`config.mk`:
```
export PLATFORM = asap7
export DESIGN_NAME = spi_note_master_flat
export DESIGN_NICKNAME = d
export VERILOG_FILES = /design/src/rtl/spi_note_pkg.sv /design/src/rtl/spi_note_master_if.sv /design/src/rtl/spi_clk_gen.sv /design/src/rtl/spi_note_master.sv /design/src/flat_wrapper.sv
export SDC_FILE = /design/constraint.sdc
export NUM_CORES = 1
export LEC_CHECK = 0
export ABC_CLOCK_PERIOD_IN_PS = 170
export CELL_PAD_IN_SITES_DETAIL_PLACEMENT = 1
export CELL_PAD_IN_SITES_GLOBAL_PLACEMENT = 1
export CORE_UTILIZATION = 47
export CORNER = BC
export DETAILED_ROUTE_END_ITERATION = 6
export DONT_BUFFER_PORTS = 1
export PLACE_DENSITY_LB_ADDON = 0.1
export SYNTH_ARGS = -nofsm -noshare
export SYNTH_HDL_FRONTEND = slang
export SYNTH_SLANG_ARGS = --single-unit
export TNS_END_PERCENT = 50
```
`constraint.sdc`:
```
# times in ps, capacitances in fF
create_clock -name clk -period 170 [get_ports clk]
set_input_delay 17 -clock clk [delete_from_list [all_inputs] [get_ports clk]]
set_output_delay 17 -clock clk [all_outputs]
set_load 1 [all_outputs]
```
`src/rtl/spi_note_pkg.sv`:
```
// spi_note_pkg: shared constants, FSM state type and frame packing for the SPI note master.
// Optional feature macro: SPI_NOTE_CHECKSUM_EN. When defined, the top byte of the frame carries
// note1 ^ note2 ^ note3. Otherwise it is 8'h00.
package spi_note_pkg;

  localparam int unsigned FRAME_BITS = 32;
  localparam int unsigned NOTE_W     = 8;

  typedef enum logic [1:0] {
    StIdle,
    StShiftLo,
    StShiftHi,
    StGap
  } spi_state_t;

  // Frame layout, MSB first on the wire: {pad, note3, note2, note1}.
  function automatic logic [FRAME_BITS-1:0] pack_frame(input logic [NOTE_W-1:0] note1,
                                                        input logic [NOTE_W-1:0] note2,
                                                        input logic [NOTE_W-1:0] note3);
    logic [NOTE_W-1:0] pad;
`ifdef SPI_NOTE_CHECKSUM_EN
    pad = note1 ^ note2 ^ note3;
`else
    pad = '0;
`endif
    return {pad, note3, note2, note1};
  endfunction

endpackage

```
`src/rtl/spi_note_master_if.sv`:
```
// spi_note_master_if: note-triple handshake plus SPI pins of the note master.
//   in_valid / note1..note3 : producer -> master (triple offered)
//   in_ready                : master -> producer (triple may be accepted)
//   sck / sdo               : SPI clock (idles low) and MSB-first data
//   busy / frame_done       : status (frame in flight / last falling sck edge pulse)
// Modport master is the SPI master block, modport slave is the producer/observer side.
interface spi_note_master_if;

  logic                              in_valid;
  logic                              in_ready;
  logic [spi_note_pkg::NOTE_W-1:0]   note1;
  logic [spi_note_pkg::NOTE_W-1:0]   note2;
  logic [spi_note_pkg::NOTE_W-1:0]   note3;
  logic                              sck;
  logic                              sdo;
  logic                              busy;
  logic                              frame_done;

  modport master (
    input  in_valid, note1, note2, note3,
    output in_ready, sck, sdo, busy, frame_done
  );

  modport slave (
    output in_valid, note1, note2, note3,
    input  in_ready, sck, sdo, busy, frame_done
  );

endinterface

```
`src/rtl/spi_clk_gen.sv`:
```
// spi_clk_gen: sck phase divider for the SPI note master.
//   clk, reset_n : system clock, asynchronous active-low reset
//   en           : count while high
//   clr          : hold the counter at zero
//   phase_end    : high in the last cycle (count CLK_DIV-1) of each enabled phase
module spi_clk_gen #(
  parameter int unsigned CLK_DIV = 4
) (
  input  logic clk,
  input  logic reset_n,
  input  logic en,
  input  logic clr,
  output logic phase_end
);

  localparam int unsigned     DivW    = (CLK_DIV > 1) ? $clog2(CLK_DIV) : 1;
  localparam logic [DivW-1:0] DivLast = DivW'(CLK_DIV - 1);

  logic [DivW-1:0] cnt_q, cnt_d;

  assign phase_end = en && (cnt_q == DivLast);

  // Self-clearing at phase_end so every phase starts from zero.
  always_comb begin
    cnt_d = cnt_q;
    if (clr || phase_end) begin
      cnt_d = '0;
    end else if (en) begin
      cnt_d = cnt_q + 1'b1;
    end
  end

  always_ff @(posedge clk or negedge reset_n) begin
    if (!reset_n) begin
      cnt_q <= '0;
    end else begin
      cnt_q <= cnt_d;
    end
  end

endmodule

```
`src/rtl/spi_note_master.sv`:
```
// spi_note_master: accepts one note triple per frame and shifts it out as a 32-bit SPI frame
// (mode 0: sck idles low, slave samples on rising sck, data changes on falling sck).
//   clk, reset_n : system clock, asynchronous active-low reset
//   bus          : spi_note_master_if.master (handshake, notes, sck/sdo, busy, frame_done)
// Parameters: CLK_DIV (sck half-period in clk cycles, >= 1), GAP_CYCLES (idle cycles after
// each frame before in_ready returns, >= 0).
// Optional feature macro: SPI_NOTE_CHECKSUM_EN (pad byte = note1 ^ note2 ^ note3).
// All outputs are registered.
module spi_note_master
  import spi_note_pkg::*;
#(
  parameter int unsigned CLK_DIV    = 4,
  parameter int unsigned GAP_CYCLES = 2
) (
  input  logic               clk,
  input  logic               reset_n,
  spi_note_master_if.master  bus
);

  localparam int unsigned     GapW    = (GAP_CYCLES > 1) ? $clog2(GAP_CYCLES) : 1;
  localparam logic [GapW-1:0] GapLast = GapW'(GAP_CYCLES - 1);
  localparam logic [4:0]      LastBit = 5'(FRAME_BITS - 1);

  spi_state_t            state_q;
  logic [FRAME_BITS-1:0] shift_q;
  logic [4:0]            bit_cnt_q;
  logic [GapW-1:0]       gap_cnt_q;
  logic                  in_ready_q;
  logic                  sck_q;
  logic                  sdo_q;
  logic                  busy_q;
  logic                  frame_done_q;

  logic                  div_en;
  logic                  phase_end;

  assign div_en = (state_q == StShiftLo) || (state_q == StShiftHi);

  spi_clk_gen #(
    .CLK_DIV (CLK_DIV)
  ) u_clk_gen (
    .clk       (clk),
    .reset_n   (reset_n),
    .en        (div_en),
    .clr       (!div_en),
    .phase_end (phase_end)
  );

  always_ff @(posedge clk or negedge reset_n) begin
    if (!reset_n) begin
      state_q      <= StIdle;
      shift_q      <= '0;
      bit_cnt_q    <= '0;
      gap_cnt_q    <= '0;
      in_ready_q   <= 1'b0;
      sck_q        <= 1'b0;
      sdo_q        <= 1'b0;
      busy_q       <= 1'b0;
      frame_done_q <= 1'b0;
    end else begin
      frame_done_q <= 1'b0;
      unique case (state_q)
        StIdle: begin
          sck_q <= 1'b0;
          sdo_q <= 1'b0;
          // in_ready_q is registered, so the release edge itself never accepts.
          if (bus.in_valid && in_ready_q) begin
            shift_q    <= pack_frame(bus.note1, bus.note2, bus.note3);
            bit_cnt_q  <= '0;
            in_ready_q <= 1'b0;
            busy_q     <= 1'b1;
            state_q    <= StShiftLo;
          end else begin
            in_ready_q <= 1'b1;
          end
        end
        StShiftLo: begin
          sdo_q <= shift_q[FRAME_BITS-1];
          if (phase_end) begin
            sck_q   <= 1'b1;
            state_q <= StShiftHi;
          end
        end
        StShiftHi: begin
          if (phase_end) begin
            sck_q <= 1'b0;
            if (bit_cnt_q == LastBit) begin
              frame_done_q <= 1'b1;
              sdo_q        <= 1'b0;
              if (GAP_CYCLES == 0) begin
                busy_q     <= 1'b0;
                in_ready_q <= 1'b1;
                state_q    <= StIdle;
              end else begin
                gap_cnt_q <= '0;
                state_q   <= StGap;
              end
            end else begin
              // Next bit goes out on the falling edge itself, not a cycle later.
              shift_q   <= shift_q << 1;
              sdo_q     <= shift_q[FRAME_BITS-2];
              bit_cnt_q <= bit_cnt_q + 1'b1;
              state_q   <= StShiftLo;
            end
          end
        end
        StGap: begin
          sck_q <= 1'b0;
          sdo_q <= 1'b0;
          if (gap_cnt_q == GapLast) begin
            busy_q     <= 1'b0;
            in_ready_q <= 1'b1;
            state_q    <= StIdle;
          end else begin
            gap_cnt_q <= gap_cnt_q + 1'b1;
          end
        end
        default: state_q <= StIdle;
      endcase
    end
  end

  assign bus.in_ready   = in_ready_q;
  assign bus.sck        = sck_q;
  assign bus.sdo        = sdo_q;
  assign bus.busy       = busy_q;
  assign bus.frame_done = frame_done_q;

endmodule

```
`src/flat_wrapper.sv`:
```
// flat-port wrapper written by rule: the top's interface ports become plain ports
module spi_note_master_flat import spi_note_pkg::*;
#(
  parameter int unsigned CLK_DIV    = 4,
  parameter int unsigned GAP_CYCLES = 2
)
  (clk, reset_n, bus_in_valid, bus_note1, bus_note2, bus_note3, bus_in_ready, bus_sck, bus_sdo, bus_busy, bus_frame_done);
  spi_note_master_if bus_i ();
  input  logic clk;
  input  logic reset_n;
  input wire logic [$bits(bus_i.in_valid)-1:0] bus_in_valid;
  input wire logic [$bits(bus_i.note1)-1:0] bus_note1;
  input wire logic [$bits(bus_i.note2)-1:0] bus_note2;
  input wire logic [$bits(bus_i.note3)-1:0] bus_note3;
  output wire logic [$bits(bus_i.in_ready)-1:0] bus_in_ready;
  output wire logic [$bits(bus_i.sck)-1:0] bus_sck;
  output wire logic [$bits(bus_i.sdo)-1:0] bus_sdo;
  output wire logic [$bits(bus_i.busy)-1:0] bus_busy;
  output wire logic [$bits(bus_i.frame_done)-1:0] bus_frame_done;
  assign bus_i.in_valid = bus_in_valid;
  assign bus_i.note1 = bus_note1;
  assign bus_i.note2 = bus_note2;
  assign bus_i.note3 = bus_note3;
  assign bus_in_ready = bus_i.in_ready;
  assign bus_sck = bus_i.sck;
  assign bus_sdo = bus_i.sdo;
  assign bus_busy = bus_i.busy;
  assign bus_frame_done = bus_i.frame_done;
  spi_note_master #(.CLK_DIV(CLK_DIV), .GAP_CYCLES(GAP_CYCLES)) u_core (.clk(clk), .reset_n(reset_n), .bus(bus_i));
endmodule
```
`asap7_excerpts/config.mk`:
```
# Some lines of asap7/config.mk
# A value set with ?= is a default, which the design's own settings replace.
export DONT_USE_CELLS          = *x1p*_ASAP7* *xp*_ASAP7*
export DONT_USE_CELLS          += SDF* ICG*
export IO_PLACER_H             ?= M4
export IO_PLACER_V             ?= M5
export PLACE_DENSITY ?= 0.60
export MIN_ROUTING_LAYER       ?= M2
export MIN_CLK_ROUTING_LAYER   ?= M4
export MAX_ROUTING_LAYER       ?= M7
```
`asap7_excerpts/tech.lef`:
```
# Some lines of asap7/lef/asap7_tech_1x_201209.lef
LAYER M2
  TYPE ROUTING ;
  DIRECTION HORIZONTAL ;
  WIDTH 0.018 ;
  PITCH 0.045 0.036 ;
END M2
LAYER M3
  TYPE ROUTING ;
  DIRECTION VERTICAL ;
  PITCH 0.036 ;
  WIDTH 0.018 ;
END M3
LAYER M4
  TYPE ROUTING ;
  DIRECTION HORIZONTAL ;
  PITCH 0.048 ;
  WIDTH 0.024 ;
END M4
LAYER M5
  TYPE ROUTING ;
  DIRECTION VERTICAL ;
  PITCH 0.048 ;
  WIDTH 0.024 ;
END M5
LAYER M6
  TYPE ROUTING ;
  DIRECTION HORIZONTAL ;
  PITCH 0.064 ;
  WIDTH 0.032 ;
END M6
LAYER M7
  TYPE ROUTING ;
  DIRECTION VERTICAL ;
  PITCH 0.064 ;
  WIDTH 0.032 ;
  TYPE ROUTING ;
  DIRECTION VERTICAL ;
END M7
# Some lines of asap7/lef/asap7sc7p5t_28_R_1x_220121a.lef
SITE asap7sc7p5t
  CLASS CORE ;
  SIZE 0.054 BY 0.270 ;
END asap7sc7p5t
```
`asap7_excerpts/setRC.tcl`:
```
# Some lines of asap7/setRC.tcl
# kohm/um and fF/um, for estimates until the routed wires are extracted.
set_layer_rc -layer M2 -resistance 4.62311E-02 -capacitance 1.84542E-01
set_layer_rc -layer M3 -resistance 3.63251E-02 -capacitance 1.53955E-01
set_layer_rc -layer M4 -resistance 2.03083E-02 -capacitance 1.89434E-01
set_layer_rc -layer M5 -resistance 1.93005E-02 -capacitance 1.71593E-01
set_layer_rc -layer M6 -resistance 1.18619E-02 -capacitance 1.76146E-01
set_layer_rc -layer M7 -resistance 1.25311E-02 -capacitance 1.47030E-01
set_wire_rc -signal -resistance 3.23151E-02 -capacitance 1.73323E-01
set_wire_rc -clock -resistance 5.13971E-02 -capacitance 1.44549E-01
```
`asap7_excerpts/cells.lib`:
```
/* Parts of the Liberty data used for synthesis and timing (excerpt, values as in the source). It
   holds, for a selection of cell families, the type with the most total area after synthesis of the
   first run. Some cells of the worst setup path after synthesis of the first run are included. Some
   of that path's arcs have their delay table, with only the index points near the path's slews and
   loads. Where several tables fit an arc's edges, the slowest sets its delay; tables that set no
   delay on this path are left out. Units and nominal conditions, the same in each file, are given
   once. Other cells, attributes and tables are omitted. */
/* asap7/lib/NLDM/asap7sc7p5t_AO_RVT_FF_nldm_211120.lib.gz */
library (asap7sc7p5t_AO_RVT_FF_nldm_211120) {
  delay_model : table_lookup;
  capacitive_load_unit (1,ff);
  leakage_power_unit : "1pW";
  time_unit : "1ps";
  voltage_unit : "1V";
  input_threshold_pct_fall : 50;
  input_threshold_pct_rise : 50;
  nom_temperature : 0;
  nom_voltage : 0.77;
  output_threshold_pct_fall : 50;
  output_threshold_pct_rise : 50;
  slew_lower_threshold_pct_fall : 10;
  slew_lower_threshold_pct_rise : 10;
  slew_upper_threshold_pct_fall : 90;
  slew_upper_threshold_pct_rise : 90;
  operating_conditions (PVT_0P77V_0C) {
    process : 1;
    temperature : 0;
    voltage : 0.77;
  }
  lu_table_template (delay_template_7x7_x1) {
    variable_1 : input_net_transition;
    variable_2 : total_output_net_capacitance;
  }
  cell (AOI22x1_ASAP7_75t_R) {
    area : 0.1458;
    leakage_power () {
      value : 122.703;
    }
    pin (Y) {
      direction : output;
      function : "(!A1 * !B1) + (!A1 * !B2) + (!A2 * !B1) + (!A2 * !B2)";
      timing () {
        related_pin : "B1";
        timing_sense : negative_unate;
        timing_type : combinational;
        when : "(!A1 * A2 * B2)";
        cell_rise (delay_template_7x7_x1) {
          index_1 ("10, 20");
          index_2 ("0.72, 1.44, 2.88");
          values ( \
            "10.5773, 12.4419, 16.1565", \
            "12.6833, 14.7445, 18.5666" \
          );
        }
      }
    }
    pin (A1) {
      direction : input;
      capacitance : 1.19891;
    }
    pin (A2) {
      direction : input;
      capacitance : 1.33496;
    }
    pin (B1) {
      direction : input;
      capacitance : 1.10319;
    }
    pin (B2) {
      direction : input;
      capacitance : 1.24856;
    }
  }
}
/* asap7/lib/NLDM/asap7sc7p5t_INVBUF_RVT_FF_nldm_220122.lib.gz */
library (asap7sc7p5t_INVBUF_RVT_FF_nldm_211120) {
  lu_table_template (delay_template_7x7_x1) {
    variable_1 : input_net_transition;
    variable_2 : total_output_net_capacitance;
  }
  cell (BUFx3_ASAP7_75t_R) {
    area : 0.08748;
    pin (Y) {
      direction : output;
      function : "A";
      timing () {
        related_pin : "A";
        timing_sense : positive_unate;
        timing_type : combinational;
        cell_fall (delay_template_7x7_x1) {
          index_1 ("10, 20");
          index_2 ("2.88, 5.76");
          values ( \
            "15.4008, 18.1104", \
            "18.4813, 21.196" \
          );
        }
      }
    }
    pin (A) {
      direction : input;
      capacitance : 0.693513;
    }
  }
  cell (INVx1_ASAP7_75t_R) {
    area : 0.04374;
    leakage_power () {
      value : 32.6162;
    }
    pin (Y) {
      direction : output;
      function : "!A";
    }
    pin (A) {
      direction : input;
      capacitance : 0.683716;
    }
  }
}
/* asap7/lib/NLDM/asap7sc7p5t_SIMPLE_RVT_FF_nldm_211120.lib.gz */
library (asap7sc7p5t_SIMPLE_RVT_FF_nldm_250407) {
  lu_table_template (delay_template_7x7) {
    variable_1 : input_net_transition;
    variable_2 : total_output_net_capacitance;
  }
  cell (AND3x2_ASAP7_75t_R) {
    area : 0.10206;
    pin (Y) {
      direction : output;
      function : "(A * B * C)";
      timing () {
        related_pin : "C";
        timing_sense : positive_unate;
        timing_type : combinational;
        cell_fall (delay_template_7x7) {
          index_1 ("10, 20, 40, 80");
          index_2 ("1.44, 2.88, 5.76");
          values ( \
            "14.8486, 16.9892, 20.7051", \
            "18.0464, 20.1897, 23.9197", \
            "22.7813, 25.0381, 28.8488", \
            "29.2382, 31.6785, 35.6239" \
          );
        }
      }
    }
    pin (A) {
      direction : input;
      capacitance : 0.654126;
    }
    pin (B) {
      direction : input;
      capacitance : 0.612335;
    }
    pin (C) {
      direction : input;
      capacitance : 0.645518;
    }
  }
}
/* asap7/lib/NLDM/asap7sc7p5t_SEQ_RVT_FF_nldm_220123.lib */
library (asap7sc7p5t_SEQ_RVT_FF_nldm_220123) {
  lu_table_template (delay_template_7x7) {
    variable_1 : input_net_transition;
    variable_2 : total_output_net_capacitance;
  }
  cell (DFFASRHQNx1_ASAP7_75t_R) {
    area : 0.37908;
    leakage_power () {
      value : 190.671;
    }
    pin (QN) {
      direction : output;
      function : "IQN";
      timing () {
        related_pin : "CLK";
        timing_sense : non_unate;
        timing_type : rising_edge;
        cell_fall (delay_template_7x7) {
          index_1 ("5, 10");
          index_2 ("2.88, 5.76");
          values ( \
            "46.7566, 56.3899", \
            "48.2945, 57.9249" \
          );
        }
      }
    }
    pin (CLK) {
      direction : input;
      capacitance : 0.503152;
    }
    pin (D) {
      direction : input;
      capacitance : 0.623429;
    }
    pin (RESETN) {
      direction : input;
      capacitance : 0.802909;
    }
    pin (SETN) {
      direction : input;
      capacitance : 1.16446;
    }
    ff (IQN,IQNN) {
      clear : "!SETN";
      clocked_on : "CLK";
      next_state : "!D";
      preset : "!RESETN";
    }
  }
}
```
* Word-level counts from Yosys, hierarchy flattened
Cells that the tools add are included.
Storage, ports and cells: register bits after elaboration 47, input port bits 27, output and inout bits 5, logic and storage cells 76
Operators by class: add/subtract/negate cells 3, equality and inequality tests 11, multiplexer cells 35, reductions and logical operators 17
Operators by type and width (count):
- 2-to-1 mux 32 bit | 3
- one-hot mux 32 bit (2 select lines) | 1
- 2-to-1 mux 5 bit | 3
- 2-to-1 mux 1 bit | 14
- 2-to-1 mux 2 bit | 7
- one-hot mux 5 bit (2 select lines) | 1
- inequality test 2 bit, second input constant | 4
- one-hot mux 2 bit (4 select lines) | 1
- AND reduction 4 bit | 2
- nonzero test 2 bit | 4
- equality test 2 bit, second input constant | 3
- one-hot mux 1 bit (2 select lines) | 3
- one-hot mux 1 bit (3 select lines) | 2
- AND reduction 3 bit | 2
- adder 5 x 1 -> 5 bit, second input constant | 1
- equality test 5 bit, second input constant | 1
- inequality test 2 x 1 -> 1 bit, second input constant | 2
- AND reduction 2 bit | 2
- adder 2 x 1 -> 2 bit, second input constant | 1
- equality test 2 x 1 -> 1 bit, second input constant | 1
- logical AND 1 bit | 2
- logical NOT 2 bit | 1
- logical OR 1 bit | 2
- OR reduction 2 bit | 1
- other kinds (2) | 2

* Logic depth before layout (Yosys ltp)
Gate-level depths: netlist of the first run.
depth in word-level cells 5, gate-level depth with buffers 8, mapped depth without buffers 4

* By module
From an unflattened synthesis of the first run, not the netlist that was laid out.
Unflattened totals: cell total of the unflattened synthesis 217, area total of the unflattened synthesis 35.677 um^2
Modules (own cells, without submodules):
- spi_note_master | times used 1, cells each 207, area an instance 33.898 um^2, sequential area each 17.059 um^2
- spi_clk_gen | times used 1, cells each 10, area an instance 1.779 um^2, sequential area each 0.758 um^2

* Least setup slack after synthesis of the first run
No wires, ideal clock.
path kind register -> register, from register u_core.bit_cnt_q[0], to register u_core.shift_q[23], library setup time 15.4 ps, data arrival time 174.1 ps, data required time 154.6 ps, setup slack -19.6 ps, cell stages (with the launch flop) 6, buffers on the path 1, clock period less this slack 189.6 ps, path through DFFASRHQNx1 OR5x2 AND3x2 BUFx3 AO22x1 AOI22x1
Between the ends: longest elaborated chain between the ends 3
Ends and longest elaborated chain:
- from (decl) | RTL line spi_note_master.sv:26 | logic [4:0] bit_cnt_q;
- from (signal assigned) | RTL line spi_note_master.sv:102 | bit_cnt_q <= bit_cnt_q + 1'b1;
- equality test 5 bit | RTL line spi_note_master.sv:87 | if (bit_cnt_q == LastBit) begin
- inequality test 2 bit (no line)
- AND reduction 4 bit (no line)
- to (signal assigned) | RTL line spi_note_master.sv:68 | shift_q <= pack_frame(bus.note1, bus.note2, bus.note3);
- to (signal assigned) | RTL line spi_note_master.sv:100 | shift_q <= shift_q << 1;
- to (decl) | RTL line spi_note_master.sv:25 | logic [FRAME_BITS-1:0] shift_q;
Every way passes these cells. A chain may end at the register's enable or synchronous reset.

* Worst setup path after layout of the first run
from register u_core.bit_cnt_q[0], to register u_core.shift_q[25]
Same word-level chain as after synthesis.

* Cells and area after synthesis of the first run, for the excerpt's cell types
Cells by type:
- DFFASRHQNx1 | count 47, area of all instances 17.817 um^2
- AOI22x1 | count 26, area of all instances 3.791 um^2
- INVx1 | count 39, area of all instances 1.706 um^2
- BUFx3 | count 4, area of all instances 0.350 um^2
- AND3x2 | count 1, area of all instances 0.102 um^2
- types not in the excerpt (25) | count 95, area of all instances 11.037 um^2
- all cells | count 212, area of all instances 34.802 um^2

* Cell delays on the worst setup path before layout of the first run
No wires, ideal clock.
Launch: path kind register -> register, launch clock arrival 0.0 ps
Arc by arc:
- DFFASRHQNx1 | arc CLK->QN, edge in and out rise->fall, input transition 0.0 ps, load capacitance 4.72 fF, cell delay 51.4 ps
- OR5x2 | arc C->Y, edge in and out fall->fall, input transition 35.6 ps, load capacitance 4.29 fF, cell delay 48.8 ps
- AND3x2 | arc C->Y, edge in and out fall->fall, input transition 21.8 ps, load capacitance 5.49 fF, cell delay 24.0 ps
- BUFx3 | arc A->Y, edge in and out fall->fall, input transition 16.4 ps, load capacitance 4.34 fF, cell delay 18.8 ps
- AO22x1 | arc B1->Y, edge in and out fall->fall, input transition 10.7 ps, load capacitance 1.10 fF, cell delay 20.8 ps
- AOI22x1 | arc B1->Y, edge in and out fall->rise, input transition 10.0 ps, load capacitance 0.62 fF, cell delay 10.3 ps
At the end point: data arrival time 174.1 ps, data required time 154.6 ps, setup slack -19.6 ps

==> results of run 1 <==
## per-stage QoR
stage | instances | worst slack (ps)
after global routing | 405 | -12.0
after CTS | 401 | -7.42
after global placement | 338 | -5.59
final | 405 | -7.34
after detailed placement | 338 | -6.21
after floorplan | 258 | -16.8
## Yosys cell counts
cell type    count
OA21x2           6
AOI22x1         26
OR4x1            1
AND2x2           4
NAND2x1          2
AND4x1           1
DFFASRHQNx1     47
OR3x1            7
BUFx4f           2
OR5x2            1
OR2x2            1
TIEHIx1          1
AND3x2           1
NOR2x1           4
AO21x1          12
INVx1           39
AO22x1          25
BUFx12f          2
NOR3x1           1
OAI22x1          8
OA211x2          1
BUFx6f           3
XOR2x2           1
OAI21x1          1
NAND2x2          3
AOI21x1          3
BUFx2            2
AND3x1           2
BUFx3            4
AO32x1           1
## kinds of logic (layout without fill, tap and decap cells)
family,count (synthesis),in the layout,synth area share
and+or+nand+nor,28,29,0.0800
DFF,47,47,0.512
other,1,47,0.00126
xor gates and xnor gates,1,1,0.00461
AOI/OAI and AO/OA,83,83,0.305
buffers and inverters,52,136,0.0976
## cell type report
cell class                 instances  area (um^2)
clock buffer                       7        0.773
clock inverter                     1       0.0729
inverter                          39         1.71
multi-input combinational        113         14.2
fill                             519         25.5
tap                               62         1.81
timing repair buffer              89         7.49
sequential                        47         17.8
tie                               47         2.06
## worst max-delay path, cell delays in order, from the launching register on
cell	delay, ps
DFFASRHQNx1	48
OR5x2	47
NOR3x1	14
BUFx3	15
AOI21x1	21
OAI22x1	18
## power by group through the flow
| stage | combinational (mW) | clock (mW) | sequential, mW |
|---|---|---|---|
| 2_1_floorplan | 0.569 | 0 | 0.690 |
| 3_3_place_gp | 0.674 | 0 | 0.687 |
| 3_5_place_dp | 0.682 | 0 | 0.689 |
| 4_1_cts | 0.745 | 0.248 | 0.677 |
| 5_1_grt | 0.803 | 0.260 | 0.686 |
| 6_report | 0.769 | 0.245 | 0.678 |
## worst min path at each step
| stage | end | cells past startpoint |
|---|---|---|
| 5_1_grt | u_core.shift_q[0] | 4 |
| 6_report | u_core.gap_cnt_q | 2 |
| 4_1_cts | u_core.gap_cnt_q | 1 |
| 2_1_floorplan | u_core.bit_cnt_q[0] | 0 |
| 3_3_place_gp | u_core.gap_cnt_q | 0 |
| 3_5_place_dp | u_core.gap_cnt_q | 0 |
## per-layer routing
layer	share of wire	vias to the layer above
M1	-	960
M2	0.38	1461
M3	0.53	116
M4	0.058	26
M5	0.025	0
M6	0	0
M7	0	-
## state kept, by name, summed over array words and instances, names as in the netlist
name	flops
u_core.bit_cnt_q	5
u_core.bus.in_ready	1
u_core.bus.sck	1
u_core.state_q	2
u_core.shift_q	32
u_core.bus.busy	1
u_core.u_clk_gen.cnt_q	2
u_core.bus.sdo	1
u_core.bus.frame_done	1
u_core.gap_cnt_q	1
## timing repair
item / in CTS / in global routing
cloned: 2 / 1
hold buffers: 51 / 1
resized for setup: 6 / 5
hold endpoints to repair: 75 / 1
setup endpoints to repair: 36 / 39
setup buffers: 2 / 2
pin swaps: 5 / 9
==> impl_results.md, run 1 <==
- Hpwl dp: 462 um
- Core area: 71.4 um^2
- GR Util M2: 0.184
- RSZ-0062 raised after global routing: true
- Area growth, synth to finish: 31.9%
- Syn Inst Count: 212
- Post-route cell area: 45.9 um^2
- Sequential fraction of design power: 0.401
- FMAX: 5.64 GHz
- Status: complete, but fails checks
- Startpoint Class: register
- Buffers on Ports: 0
- Die X: 10.6 um
- Grt M4 use: 0.0196
- Worst Path Class, Setup: register to register
- Crit path to: u_core.shift_q[25]
- M3 Resource Use GR: 0.179
- Vias in the first global route: 2512
- Initial drt markers: 40
- Placement Cell Area: 40.3 um^2
- Length in cells of the worst reg-to-reg path: 5
- Int Pwr: 1.06 mW
- Max Slew Vio Count: 0
- Yosys reg bits: 47
- Ant. Diodes: 0
- Post-synth top area cell: DFFASRHQNx1
- Leading cell type in the layout, fill and taps excluded: BUFx2
- Final min period: 177 ps
- Top-area cell type share of the netlist area: 0.512
- Final hold slack: 4.73 ps
- Critical Path AT: 204 ps
- Via count: 2563
- Largest net degree at the start of global routing: 48
- P_sw: 0.628 mW
- Cell Area, Synth: 34.8 um^2
- Final WS setup: -7.34 ps
- Final period utilization: 1.04
- Setup violators final: 36
- R2r setup slk: -7 ps
- Final core occ: 0.643
- M3 wire len: 383 um
- Critical Path End Type: register
- Power consumption: 1.69 mW
- DR DRC count: 0
- Antenna viol nets, final: 0
- Tightest Pin Transition: 164 ps
- Total length of routed M4 wires: 42 um
- Nets: 369
- Gpl congestion: 0.529
- Most frequent cells in the layout: 57 x BUFx2, 47 x DFFASRHQNx1, 47 x TIEHIx1
- Gr usage total: 0.0828
- Worst vdd ir: 7730 uV
- TNS Setup: -161 ps
- Grt total ovfl: 0
- Worst min path class: primary input to asynchronous set/reset pin
- Final hold vios: 0
- Power Density: 36900 nW/um^2
- Syn. warnings: 1
- Die Ht: 10.6 um
- Share of cells above drive strength 1: 0.405
- Critical Path Start: u_core.bit_cnt_q[0]
- Vias per cell: 6.33
- Clock latency on the worst-skew pair: 42 ps
- CP max FO: 8
- Critical R2R Capture: u_core.shift_q[25]
- Setup Skew: 5.36 ps
- DRT M2 WL: 273 um
- Io pins: 32
- Global-route wire length before repair: 1190 um
- First-pass DRT Iterations: 3
- Die area: 112 um^2
- # rows: 31
- Starting Density: 0.487
- Top cells by area, synth: DFFASRHQNx1 51%, AOI22x1 11%, AO22x1 9.4%, INVx1 4.9%, OAI22x1 3.4%
- Average size of a mapped cell: 0.164 um^2
- Synth unique cells: 30
- Routed len/inst: 1.77 um
- Final WL: 718 um
- CTS tree: done
- CP Data Required Time: 196 ps
- Clock H-tree levels: 2
- Clock sinks: 47
- Clk root buf: BUFx2
- Max_cap viols: 0
- Violated checks: negative setup slack
- Comb pwr share: 0.454
- CTS buffer count: 5
- Max transition margin: 0.488
- Critical R2R Launch: u_core.bit_cnt_q[0]
- Sw frac: 0.371
- Sequential share of the synthesized area: 0.512
- Most utilized layer in the global route result: M2
- Leakage power: 22.0 nW
- Clk slew on worst S/H paths: 32 ps
- Clock Power Share: 0.145
- Bufs on Longest Clock Path: 2
No activity file was read; power rests on OpenSTA's default activity.
==> inputs of run 2 (changes only) <==
--- a/config.mk
+++ b/config.mk
@@ -8,6 +8,7 @@
 export ABC_CLOCK_PERIOD_IN_PS = 170
 export CELL_PAD_IN_SITES_DETAIL_PLACEMENT = 1
 export CELL_PAD_IN_SITES_GLOBAL_PLACEMENT = 1
+export CORE_MARGIN = 2.5
 export CORE_UTILIZATION = 47
 export CORNER = BC
 export DETAILED_ROUTE_END_ITERATION = 6
==> impl_results.md, run 2 (synthesis gave the netlist of run 1 again) <==
- Gpl congestion: 0.521
- Final min period: 181 ps
- Vias per cell: 6.29
- Global-route wire length before repair: 1230 um
- Die area: 185 um^2
- Leakage power: 21.7 nW
- FMAX: 5.53 GHz
- Critical R2R Launch: u_core.state_q[0]
- Regs by FF count: u_core.shift_q x32, u_core.bit_cnt_q x5
- Grt total ovfl: 0
- Critical R2R Capture: u_core.shift_q[5]
- Clock Power Share: 0.115
- Clk root buf: BUFx2
- Crit-path cells: INVx1 -> OR3x1 -> AO21x2 -> BUFx6f -> BUFx6f -> AOI22x1
- Comb pwr share: 0.473
- Worst Path Class, Setup: register to register
- Area growth, synth to finish: 31.3%
- CP Data Required Time: 198 ps
- Critical Path End Type: register
- Critical path's slowest cell: DFFASRHQNx1
- Vias in the first global route: 2516
- Die X: 13.6 um
- Final Non-Filler Cells: 404
- Most frequent cells in the layout: 58 x BUFx2, 47 x DFFASRHQNx1, 47 x TIEHIx1
- Length in cells of the worst reg-to-reg path: 6
- Worst min path class: primary input to asynchronous set/reset pin
- Final hold slack: -2.59 ps
- Critical path's top delay family: flip-flops
- Clk slew on worst S/H paths: 31 ps
- Status: complete, but fails checks
- P_sw: 0.628 mW
- Initial drt markers: 29
- CP max FO: 4
- Final WL: 753 um
- Leading cell type in the layout, fill and taps excluded: BUFx2
- Crit path depth: 6
- Buffers on Ports: 0
- Nets: 368
- DR DRC count: 0
- Bufs on Longest Clock Path: 2
- Max transition margin: 0.501
- Violated checks: negative hold slack, negative setup slack
- CTS buffer count: 5
- Power Density: 36000 nW/um^2
- Tightest Pin Transition: 160 ps
- Crit path to: u_core.shift_q[5]
- Max reg flops: 32
- Final period utilization: 1.06
- Antenna viol nets, final: 0
- Biggest register: u_core.shift_q
- Int Pwr: 1.02 mW
- Starting Density: 0.487
- Critical Path Start: u_core.state_q[0]
- R2r setup slk: -11 ps
- Max Slew Vio Count: 0
- Worst vdd ir: 7550 uV
- Io pins: 32
- Setup violators final: 36
- Setup Skew: 4.08 ps
- Crit-path most repeated cell: BUFx6f
- Hpwl dp: 511 um
- Placed Instances: 337
- First-pass DRT Iterations: 2
- Routed len/inst: 1.86 um
- Max_cap viols: 0
- Core area: 71.4 um^2
- Clock latency on the worst-skew pair: 41 ps
- Final core occ: 0.640
- Max stage delay on crit path: 53 ps
- Buffers and inverters on the worst path: 3
- Startpoint Class: register
- Via count: 2543
- Sw frac: 0.382
- Sequential fraction of design power: 0.412
- # rows: 31
- Critical Path AT: 209 ps
- Largest net degree at the start of global routing: 48
- RSZ-0062 raised after global routing: true
- CTS tree: done
- Die Ht: 13.6 um
- Ant. Diodes: 0
- Fillcell total: 536
- Gr usage total: 0.0511
- Clock sinks: 47
- Share of cells above drive strength 1: 0.398
- Final hold vios: 1
- Final WS setup: -10.8 ps
- Clock H-tree levels: 2
-- run 2: repair_timing --
item                       in CTS  in global routing
setup buffers                   2                  2
hold endpoints to repair       74                  1
setup endpoints to repair      34                 38
pin swaps                      10                  4
cloned                          3                  0
resized for setup               7                  1
hold buffers                   51                  1
-- run 2: through the flow --
stage	total power, mW	cell area (um^2)	TNS [ps]	setup WS, ps
floorplan	1.26	37.3	-367	-16.8
global placement	1.37	40.4	-218	-9.43
detailed placement	1.38	40.4	-201	-9.36
CTS	1.64	45.3	-238	-9.87
global route	1.70	45.7	-420	-15.4
finish	1.65	45.7	-259	-10.8
-- run 2: worst min-delay path by stage --
stage                     slack [ps]  depth (start not counted)             endpoint    startpoint
after global placement             2                          0   u_core.shift_q[18]       reset_n
after CTS                        0.6                          4    u_core.shift_q[3]  bus_note1[3]
after global routing               3                          1   u_core.shift_q[18]       reset_n
after detailed placement           2                          0   u_core.shift_q[18]       reset_n
final                             -3                          1   u_core.shift_q[18]       reset_n
after floorplan                  0.1                          0  u_core.bit_cnt_q[0]       reset_n
-- run 2: layout make-up --
| cell class | count | area, um^2 | area share |
|---|---|---|---|
| clock buffers | 6 | 0.437 | 0.00958 |
| clock inverters | 2 | 0.146 | 0.00319 |
| inverters | 39 | 1.71 | 0.0373 |
| multi-input cells | 113 | 14.2 | 0.310 |
| flip-flops and latches | 47 | 17.8 | 0.390 |
| well taps | 62 | 1.81 | 0.0396 |
| tie cells | 47 | 2.06 | 0.0450 |
| repair buffers | 88 | 7.55 | 0.165 |
-- run 2: power groups by stage --
stage | combinational (mW) | clock [mW] | sequential (mW)
final | 0.778 | 0.189 | 0.677
after global routing | 0.815 | 0.202 | 0.686
after CTS | 0.764 | 0.193 | 0.678
after detailed placement | 0.683 | 0 | 0.693
after global placement | 0.674 | 0 | 0.691
after floorplan | 0.569 | 0 | 0.690
-- run 2: layer usage --
metal / global-route usage / vias to the layer above / wire (um)
M1: - / 958 / -
M2: 0.105 / 1449 / 283
M3: 0.109 / 111 / 381
M4: 0.0194 / 25 / 56
M5: 0.0142 / 0 / 31
M6: 0 / 0 / 0
M7: 0 / - / 0
==> inputs of run 3 (changes only) <==
--- a/config.mk
+++ b/config.mk
@@ -14,6 +14,7 @@
 export DETAILED_ROUTE_END_ITERATION = 6
 export DONT_BUFFER_PORTS = 1
 export PLACE_DENSITY_LB_ADDON = 0.1
+export SKIP_LAST_GASP = 1
 export SYNTH_ARGS = -nofsm -noshare
 export SYNTH_HDL_FRONTEND = slang
 export SYNTH_SLANG_ARGS = --single-unit
==> impl_results.md, run 3 (synthesis gave the netlist of run 1 again) <==
- Status: complete, but fails checks
- Violated checks: negative hold slack, negative setup slack
- Buffers on Ports: 0
- Final WL: 746 um
- Sequential fraction of design power: 0.414
- First-pass DRT Iterations: 3
- Critical Path AT: 208 ps
- Vias in the first global route: 2513
- Final hold vios: 1
- P_sw: 0.624 mW
- Worst Path Class, Setup: register to register
- Int Pwr: 1.01 mW
- Startpoint Class: register
- Post-route cell area: 45.5 um^2
- Buffers and inverters on the worst path: 3
- Max transition margin: 0.497
- Clock H-tree levels: 2
- Leading cell type in the layout, fill and taps excluded: BUFx2
- Fillcell total: 534
- # rows: 31
- Hpwl dp: 511 um
- Multi-input gate area: 14.1 um^2
- Final period utilization: 1.06
- Die Ht: 13.6 um
- Biggest register: u_core.shift_q
- Critical R2R Launch: u_core.state_q[0]
- Final min period: 181 ps
- Max_cap viols: 0
- CTS tree: done
- Critical Path End Type: register
- Starting Density: 0.487
- Area growth, synth to finish: 30.8%
- Clk root buf: BUFx2
- Critical R2R Capture: u_core.shift_q[5]
- Critical path's top delay family: flip-flops
- Length in cells of the worst reg-to-reg path: 6
- Antenna viol nets, final: 0
- Sequential cell area: 17.8 um^2
- Regs by FF count: u_core.shift_q x32, u_core.bit_cnt_q x5
- Placement Cell Area: 40.4 um^2
- Most frequent cells in the layout: 58 x BUFx2, 47 x DFFASRHQNx1, 47 x TIEHIx1
- Max Slew Vio Count: 0
- Ant. Diodes: 0
- Clk slew on worst S/H paths: 31 ps
- FMAX: 5.54 GHz
- Crit-path cells: INVx1 -> OR3x1 -> AO21x2 -> BUFx6f -> BUFx6f -> AOI22x1
- Grt total ovfl: 0
- Clock Power Share: 0.115
- Io pins: 32
- CP max FO: 4
- Via count: 2536
- Clock sinks: 47
- Critical path's slowest cell: DFFASRHQNx1
- Power Density: 36000 nW/um^2
- Max reg flops: 32
- Gr usage total: 0.0510
- Clock latency on the worst-skew pair: 41 ps
- Initial drt markers: 28
- R2r setup slk: -11 ps
- Worst vdd ir: 7750 uV
- Global-route wire length before repair: 1230 um
- Sw frac: 0.381
- Share of cells above drive strength 1: 0.398
- Leakage power: 21.6 nW
- CTS buffer count: 5
- Nets: 368
- Die X: 13.6 um
- Die area: 185 um^2
- Final hold slack: -2.35 ps
- Routed len/inst: 1.85 um
- Setup violators final: 36
- Tightest Pin Transition: 161 ps
- Gpl congestion: 0.521
- Bufs on Longest Clock Path: 2
- Final WS setup: -10.6 ps
- Crit-path most repeated cell: BUFx6f
- Place WS: -9.36 ps
- Core area: 71.4 um^2
- Setup Skew: 4.38 ps
- Crit path depth: 6
- Comb pwr share: 0.471
- CP Data Required Time: 198 ps
- Largest net degree at the start of global routing: 48
- Worst min path class: primary input to asynchronous set/reset pin
- RSZ-0062 raised after global routing: true
- Vias per cell: 6.28
- Max stage delay on crit path: 53 ps
- DR DRC count: 0
run 3: routing by layer:
| metal | wire [um] | vias up | track usage |
|---|---|---|---|
| M4 | 57 | 25 | 0.0194 |
| M6 | 0 | 0 | 0 |
| M5 | 31 | 0 | 0.0142 |
| M7 | 0 | - | 0 |
| M3 | 383 | 114 | 0.109 |
| M2 | 274 | 1439 | 0.104 |
| M1 | - | 958 | - |
run 3: final cells by class:
class | instances | area share
sequential | 47 | 0.391
multi-input combinational | 113 | 0.309
timing repair buffer | 88 | 0.165
tie | 47 | 0.0452
tap | 62 | 0.0397
inverter | 39 | 0.0375
clock buffer | 6 | 0.00961
clock inverter | 2 | 0.00320
run 3: what timing repair did:
item	4_1_cts	5_1_grt
setup buffers	2	2
gates cloned	3	0
endpoints found under the setup margin	34	38
resized for setup	6	0
endpoints found under the hold margin	74	1
hold buffers	51	1
pin swaps	4	3
run 3: worst reg2reg max path, delay by kind of cell, from the launching register on:
kind                   cells  stage delay, ps
AND/OR/NAND/NOR            1              27
buffers and inverters      3              50
AO/OA/AOI/OAI              2              36
flip-flops                 1              53
run 3: power groups by stage:
stage,clock [mW],combinational [mW],sequential (mW)
6_report,0.188,0.771,0.678
4_1_cts,0.193,0.760,0.678
5_1_grt,0.202,0.808,0.686
3_5_place_dp,0,0.683,0.693
2_1_floorplan,0,0.569,0.690
3_3_place_gp,0,0.674,0.691
run 3: stage by stage:
stage	setup TNS [ps]	total power, mW	util	std cells	hold slack, ps
after floorplan	-367	1.26	-	258	0.0965
after global placement	-218	1.37	0.565	337	2.13
after detailed placement	-201	1.38	0.565	337	1.65
after CTS	-250	1.63	0.634	401	0.590
after global routing	-434	1.70	0.637	404	2.86
final	-270	1.64	0.637	404	-2.35
run 3: how the worst max path moves through the flow:
stage / start / endpoint / slack [ps]
6_report: u_core.state_q[0] / u_core.shift_q[5] / -11
5_1_grt: u_core.state_q[0] / u_core.shift_q[5] / -15
4_1_cts: u_core.state_q[0] / u_core.shift_q[5] / -10
3_5_place_dp: u_core.bit_cnt_q[3] / u_core.shift_q[3] / -9
3_3_place_gp: u_core.bit_cnt_q[3] / u_core.shift_q[3] / -9
2_1_floorplan: u_core.bit_cnt_q[0] / u_core.shift_q[23] / -17
